**src/rtl/mem_seq_ctrl.sv**
```systemverilog
// Memory-instruction sequencer feeding Data_Fetch: accepts one LOAD/STORE at a time,
// steps through every PE-group pass for the matrix size and reports DONE, or ERR on timeout.
module mem_seq_ctrl #(
  parameter int TIMEOUT_CYC = 64,
  parameter int ADDR_W      = 4
) (
  input  logic              CLK,
  input  logic              RSTN,
  input  logic              INSTR_VALID,
  output logic              INSTR_READY,
  input  logic [1:0]        INSTR_OP,
  input  logic [1:0]        INSTR_DIMEN,
  input  logic [ADDR_W-1:0] INSTR_ADDR,
  input  logic              FETCH_DONE,
  input  logic              STORE_DONE,
  output logic [1:0]        DIMEN,
  output logic [ADDR_W-1:0] ADDRESS,
  output logic              ADDR_START,
  output logic              WRADDR_START,
  output logic              ADDR_RST,
  output logic [1:0]        PE_SEL,
  output logic              PE_SEL_2x2,
  output logic              PE_SEL_4,
  output logic              BUSY,
  output logic              DONE,
  output logic              ERR
);

  localparam int TW = (TIMEOUT_CYC > 2) ? $clog2(TIMEOUT_CYC) : 1;

  typedef enum logic [2:0] {
    S_IDLE,
    S_LD_RUN,
    S_ST_RUN,
    S_CLR,
    S_FIN,
    S_ERR
  } state_e;

  state_e              state, state_nxt;
  logic [3:0]          pass, pass_nxt;
  logic [3:0]          last_pass;
  logic [TW-1:0]       timer, timer_nxt;
  logic                abort, abort_nxt;
  logic                op_st, op_st_nxt;
  logic                latch_op;
  logic                accept;
  logic                is_mem_op;
  logic [1:0]          dimen_q;
  logic [ADDR_W-1:0]   addr_q;

  logic ready_q, busy_q, addr_start_q, wraddr_start_q, addr_rst_q, done_q, err_q;

  assign accept    = INSTR_VALID && ready_q;
  assign is_mem_op = (INSTR_OP == 2'b01) || (INSTR_OP == 2'b10);

  always_comb begin
    case (dimen_q)
      2'b00:   last_pass = 4'd0;
      2'b01:   last_pass = 4'd3;
      default: last_pass = 4'd15;
    endcase
  end

  // NOTE: every variable gets a default before the case so no path leaves it
  // unassigned; a missed default here would synthesize a latch.
  always_comb begin
    state_nxt = state;
    pass_nxt  = pass;
    timer_nxt = timer;
    abort_nxt = abort;
    op_st_nxt = op_st;
    latch_op  = 1'b0;

    case (state)
      S_IDLE: begin
        if (accept && is_mem_op) begin
          latch_op  = 1'b1;
          pass_nxt  = 4'd0;
          timer_nxt = '0;
          abort_nxt = 1'b0;
          op_st_nxt = INSTR_OP[1];
          if (INSTR_DIMEN == 2'b11)
            state_nxt = S_ERR;
          else
            state_nxt = INSTR_OP[1] ? S_ST_RUN : S_LD_RUN;
        end
      end
      S_LD_RUN, S_ST_RUN: begin
        // A done arriving on the timeout cycle still counts as success.
        if ((state == S_LD_RUN) ? FETCH_DONE : STORE_DONE) begin
          state_nxt = S_CLR;
        end else if (timer == TW'(TIMEOUT_CYC - 1)) begin
          state_nxt = S_CLR;
          abort_nxt = 1'b1;
        end else begin
          timer_nxt = timer + 1'b1;
        end
      end
      S_CLR: begin
        if (abort) begin
          state_nxt = S_ERR;
        end else if (pass == last_pass) begin
          state_nxt = S_FIN;
        end else begin
          pass_nxt  = pass + 4'd1;
          timer_nxt = '0;
          state_nxt = op_st ? S_ST_RUN : S_LD_RUN;
        end
      end
      S_FIN, S_ERR: begin
        state_nxt = S_IDLE;
        pass_nxt  = 4'd0;
      end
      default: begin
        state_nxt = S_IDLE;
        pass_nxt  = 4'd0;
      end
    endcase
  end

  // NOTE: sequential state uses non-blocking assignments so every flop samples
  // pre-edge values regardless of statement order.
  always_ff @(posedge CLK or negedge RSTN) begin
    if (!RSTN) begin
      state          <= S_IDLE;
      pass           <= 4'd0;
      timer          <= '0;
      abort          <= 1'b0;
      op_st          <= 1'b0;
      dimen_q        <= 2'b00;
      addr_q         <= '0;
      ready_q        <= 1'b0;
      busy_q         <= 1'b0;
      addr_start_q   <= 1'b0;
      wraddr_start_q <= 1'b0;
      addr_rst_q     <= 1'b0;
      done_q         <= 1'b0;
      err_q          <= 1'b0;
    end else begin
      state <= state_nxt;
      pass  <= pass_nxt;
      timer <= timer_nxt;
      abort <= abort_nxt;
      op_st <= op_st_nxt;
      if (latch_op) begin
        dimen_q <= INSTR_DIMEN;
        addr_q  <= INSTR_ADDR;
      end
      // Outputs decode the next state so they line up with the state register.
      ready_q        <= (state_nxt == S_IDLE);
      busy_q         <= (state_nxt != S_IDLE);
      addr_start_q   <= (state_nxt == S_LD_RUN);
      wraddr_start_q <= (state_nxt == S_ST_RUN);
      addr_rst_q     <= (state_nxt == S_CLR);
      done_q         <= (state_nxt == S_FIN);
      err_q          <= (state_nxt == S_ERR);
    end
  end

  assign INSTR_READY  = ready_q;
  assign BUSY         = busy_q;
  assign ADDR_START   = addr_start_q;
  assign WRADDR_START = wraddr_start_q;
  assign ADDR_RST     = addr_rst_q;
  assign DONE         = done_q;
  assign ERR          = err_q;
  assign DIMEN        = dimen_q;
  assign ADDRESS      = addr_q;
  assign PE_SEL       = pass[1:0];
  assign PE_SEL_2x2   = pass[2];
  assign PE_SEL_4     = pass[3];

endmodule
```
**config.mk**
```make
export PLATFORM = ihp-sg13g2
export DESIGN_NAME = mem_seq_ctrl
export DESIGN_NICKNAME = d
export VERILOG_FILES = /design/src/rtl/mem_seq_ctrl.sv
export SDC_FILE = /design/constraint.sdc
export NUM_CORES = 1
export LEC_CHECK = 0
export BUFFER_PORTS_ARGS = -buffer_cell sg13g2_buf_1
export CELL_PAD_IN_SITES_DETAIL_PLACEMENT = 1
export CELL_PAD_IN_SITES_GLOBAL_PLACEMENT = 2
export CORE_UTILIZATION = 33
export DETAILED_ROUTE_END_ITERATION = 10
export GPL_ROUTABILITY_DRIVEN = 1
export HOLD_SLACK_MARGIN = 0.03
export PLACE_DENSITY = 0.75
export RECOVER_POWER = 50
export REMOVE_ABC_BUFFERS = 1
export SYNTH_ARGS = -nofsm -noshare
export SYNTH_HDL_FRONTEND = slang
export SYNTH_SLANG_ARGS = --single-unit
```
**constraint.sdc**
```tcl
create_clock -name CLK -period 1.1 [get_ports CLK]
set_input_delay 0.165 -clock CLK [delete_from_list [all_inputs] [get_ports CLK]]
set_output_delay 0.165 -clock CLK [all_outputs]
set_load 0.02 [all_outputs]
```
# == After elaboration in Yosys (flattened, before gate mapping) ==
# Index checks and enable logic that the tools add are counted.
# classes
eq_ne,20
mul,0
n_reduce_logical,14
shifts,0
div,0
n_lt_le_gt_ge,0
n_mux,27
n_bitwise,1
addsub,2
# ops
operator,n
two-way mux 6 bit,5
two-way mux 3 bit,6
case mux 6 bit (3 select lines),1
== test 3 x 2 -> 1 bit (second input constant),4
two-way mux 4 bit,3
inequality test 2 bit (second input constant),6
case mux 4 bit (3 select lines),1
case mux 3 bit (3 select lines),1
case mux 4 bit (2 select lines),1
AND reduction 4 bit,2
adder 6 x 1 -> 6 bit (second input constant),1
== test 3 x 1 -> 1 bit (second input constant),2
== test 3 bit (second input constant),2
== test 6 bit (second input constant),1
logical NOT 3 bit,2
two-way mux 1 bit,6
AND reduction 6 bit,1
nonzero test 3 bit,2
adder 4 x 1 -> 4 bit (second input constant),1
== test 2 x 1 -> 1 bit (second input constant),2
== test 2 bit (second input constant),2
== test 4 bit,1
two-way mux 2 bit,2
logical AND 1 bit,2
7 further kinds,7
# word_totals
output_inout_bits,17
latchBits,0
word_cells,78
ramBits,0
input_bits,13
n_memories,0
regBits,28
rom_bits,0

# == Logic depth before layout (Yosys ltp) ==
# depth
ltp_word,7
ltp_mapped,7

# == Worst setup path before layout ==
# OpenSTA, ideal clock, no wires.
# synth_timing
path_type,register to register
start,reg pass[2]
end,reg addr_start_q (netlist: ADDR_START)
setup_ps,120
setup_slack_ps,-162
path_stages_with_launch,6
arrival_time_ps,1142
path_cell_list,dfrbpq_1 nor3_2 a21o_2 a221oi_1 a221oi_1 and3_1
# synth_between
elab_chain_len,5
# synth_rtl
item,line_no,source
"start, declared",41,"logic [3:0] pass, pass_nxt;"
"start signal, assigned",142,pass <= pass_nxt;
== test 4 bit,103,end else if (pass == last_pass) begin
two-way mux 3 bit,103,
two-way mux 3 bit,101,if (abort) begin
case mux 3 bit (3 select lines),75,case (state)
== test 3 x 1 -> 1 bit,153,addr_start_q <= (state_nxt == S_LD_RUN);
"end signal, assigned",153,
"end, declared",52,"logic ready_q, busy_q, addr_start_q, wraddr_start_q, addr_rst_q, done_q, err_q;"
# Every way passes these cells.
# A chain may end at the register's enable or synchronous reset.

# == Worst setup path after layout ==
# layout_timing
start,reg state[1]
end,reg state[1]
# layout_between
elab_chain_len,4
# layout_rtl
item,line_no,source
"start, declared",40,"state_e state, state_nxt;"
"start signal, assigned",141,state <= state_nxt;
== test 3 x 1 -> 1 bit,"75, 91",
two-way mux 1 bit,91,if ((state == S_LD_RUN) ? FETCH_DONE : STORE_DONE) begin
two-way mux 3 bit,91,
case mux 3 bit (3 select lines) *,75,
via state_nxt[1],40,
# Mark *: on every way through the listed nets, which the timed path passes. The rest lies on a longest branch.

==> results.py <==
metrics = {
    "timing": {
        "setup_tns_ns": -0.4632,
        "drv_fanout": 0,
        "rsz0062_at_grt": "yes",
        "max_slew.worst_pin.slew_ns": 0.2335,
        "final.min_clock_period_ns": 1.183,
        "timing_hold_violations_final": 0,
        "report.final.setup_viol": 14,
        "hold_ws_ns": 0.1607,
        "fin_crit_sh": 1.076,
        "finClkSkew_ns": 0.008012,
        "fmax_mhz": 845.0,
        "drv_slew": 0,
        "slew_headroom": 0.9069,
        "setup_ws_ns": -0.08347,
    },
    "cts": {
        "clock_tree.buffer_depth": 2,
        "root_buffer": "buf_4",
        "cts_made_buffers": 5,
        "cts_htree_levels": 2,
        "cts.sinks": 28,
        "clk_pin_slew_ns": 0.05,
        "cts_tree": "built",
        "clock_latency_ns": 0.20,
    },
    "placed_design": {
        "gp_congestion": 0.5198,
        "port_buffers": 29,
        "hpwlAfterDp_um": 4951,
        "placed_area_um2": 3135,
        "pre_cts_slack_ns": -0.1945,
    },
    "synth": {
        "ys_ff_latch": 28,
        "synth.most_common_cell": "dfrbpq_1",
        "avgSynthCellArea_um2": 17.11,
        "synth_area_um2": 2635,
        "ys_seq_area_frac": 0.5207,
        "yosys.area.top_type": "dfrbpq_1",
        "synthFlopType": "dfrbpq_1",
        "syn_inst": 154,
        "synth_top_area_share": 0.5207,
        "yosys_warnings": 1,
        "synth_area_leaders": "dfrbpq_1, mux2_1, o21ai_1, a21oi_1, inv_1",
        "yosysUniqueCellTypes": 27,
        "yosys-top-cells-count": "dfrbpq_1, inv_1, o21ai_1",
    },
    "worst_setup_path": {
        "cp-start-kind": "register",
        "r2r_start": "state[1]",
        "rrSetupSlack_ns": -0.08,
        "criticalPathCategory": "register to register",
        "cp_max_fo": 6,
        "critical_path.endpoint_type": "register",
        "required_ns": 1.18,
        "r2r-end": "state[1]",
        "cp_data_arrival_time_ns": 1.26,
        "rr_worst_depth": 8,
    },
    "floorplanning": {
        "pin_count": 30,
        "tap_cells": 0,
        "start_util": 0.3412,
        "rows": 23,
        "dieArea_um2": 15460,
        "coreArea_um2": 7720,
        "die_h_um": 124.4,
        "die_x_um": 124.4,
    },
    "min_path": {
        "worst_hold_path_type": "input pin to register",
        "min_from": "INSTR_ADDR[3]",
        "hold_depth": 2,
        "hold_path_end": "ADDRESS[3]",
    },
    "cells_and_area": {
        "area_delta_synth_final_pct": 29.96,
        "nets": 259,
        "design_area_um2": 3424,
        "antenna_cells": 0,
        "drive_above_1_share": 0.1434,
        "post-route-util": 0.4435,
    },
    "drt": {
        "drtPass1Iterations": 4,
        "drcViolationCount": 0,
        "num_vias": 1455,
        "vias_per_cell": 5.963,
        "final_antenna_net_count": 0,
        "wl_per_cell_um": 25.91,
        "drt-total-wl_um": 6323,
        "first_iter_violations": 57,
    },
    "power_and_ir_drop": {
        "powerDensity_nw_per_um2": 1109,
        "p_switching_uw": 1174,
        "internal_power_uw": 2621,
        "p_clk_frac": 0.101,
        "vdd_drop_max_v": 0.007437,
        "swShare": 0.3094,
        "comb_power_share": 0.386,
        "p_leak_uw": 0.2588,
        "p_seq_frac": 0.513,
    },
    "status": {
        "status": "complete, but fails checks",
        "violations": "negative setup slack",
    },
    "flow_run": {
        "drv_cap": 0,
    },
    "grt": {
        "grt_overflow": 0,
        "antenna_found_initial": 0,
        "track_usage": 0.05820,
        "grt_max_degree": 9,
        "grt_pass1_wl_um": 10250,
        "grt_pass1_vias": 1535,
    },
}
[cell type report]
cell class	count	area, um2
Multi-Input combinational cell	107	1207
Sequential cell	28	1381
Inverter	15	83.46
Fill cell	564	4297
Clock buffer	5	72.58
Timing Repair Buffer	89	680.4
[sequential cells by signal, summed over array words and instances, names as in the netlist]
| signal | count |
|---|---|
| pass | 4 |
| abort | 1 |
| INSTR_READY | 1 |
| DIMEN | 2 |
| ERR | 1 |
| state | 3 |
| DONE | 1 |
| BUSY | 1 |
| ADDRESS | 4 |
| ADDR_START | 1 |
| timer | 6 |
| WRADDR_START | 1 |
| op_st | 1 |
| ADDR_RST | 1 |
[critical path, cell delays in order, from the launching register on]
cell and delay (ns):
dfrbpq_2 0.20, buf_8 0.08, nand3b_1 0.15, nand2b_1 0.12, a221oi_1 0.15, a221oi_1 0.13, buf_2 0.13, buf_1 0.08
inv_2 0.02
[layout by cell type, fill, tap and decap left out, drive strengths merged, types with 4 or more instances in the layout]
cell type  count
nor2          11
and3           5
nor3           6
inv           15
nor4           5
mux2           7
o21ai         13
a21o           6
or2            4
nand2          9
a221oi         4
a21oi         10
dfrbpq        28
buf           94
nand2b         4
nand3b         5
a22oi          6
[logic make-up after synthesis]
kind of cell / count (synthesis) / share of synthesized area
AOI/OAI and AO/OA: 39 / 0.1556
xor gates and xnor gates: 3 / 0.01653
buffers and inverters: 19 / 0.04270
DFF: 28 / 0.5207
muxes: 7 / 0.04821
and+or+nand+nor: 58 / 0.2163
[layer usage]
layer	vias to the layer above	wire [um]	GRT usage
Metal5	-	0	0
Metal4	0	96	0
Metal3	23	2606	0.08440
Metal2	680	3619	0.1579
Metal1	752	-	-
[power by group through the flow]
| stage | logic (uW) | clock network (uW) | registers, uW |
|---|---|---|---|
| 3_5_place_dp | 1300 | 0 | 1960 |
| 5_1_grt | 1620 | 423 | 1980 |
| 4_1_cts | 1390 | 394 | 1950 |
| 2_1_floorplan | 617 | 0 | 2080 |
| 6_report | 1460 | 383 | 1950 |
| 3_3_place_gp | 1250 | 0 | 1950 |
[how the worst max path moves through the flow]
| stage | start | endpoint | slack, ns | depth (start not counted) |
|---|---|---|---|---|
| 2_1_floorplan | state[0] | ADDR_START | -0.46 | 6 |
| 6_report | state[1] | state[1] | -0.08 | 8 |
| 4_1_cts | DIMEN[1] | INSTR_READY | -0.03 | 6 |
| 3_3_place_gp | INSTR_OP[1] | ADDR_START | -0.06 | 7 |
| 3_5_place_dp | INSTR_OP[1] | INSTR_READY | -0.19 | 7 |
| 5_1_grt | state[0] | state[1] | -0.17 | 8 |
[through the flow]
stage | total power, uW | instances
detailed placement | 3261 | 222
global placement | 3201 | 222
CTS | 3732 | 240
floorplan | 2701 | 150
global route | 4019 | 244
finish | 3796 | 244
[repair_timing]
| item | in CTS | in global routing |
|---|---|---|
| gates resized for setup | 12 | 12 |
| hold buffers | 0 | 0 |
| hold endpoints to repair | 0 | 0 |
| setup endpoints to repair | 21 | 27 |
| setup buffers | 13 | 8 |
| pin swaps | 7 | 8 |
Note: power is estimated with default switching activity, not from simulation.
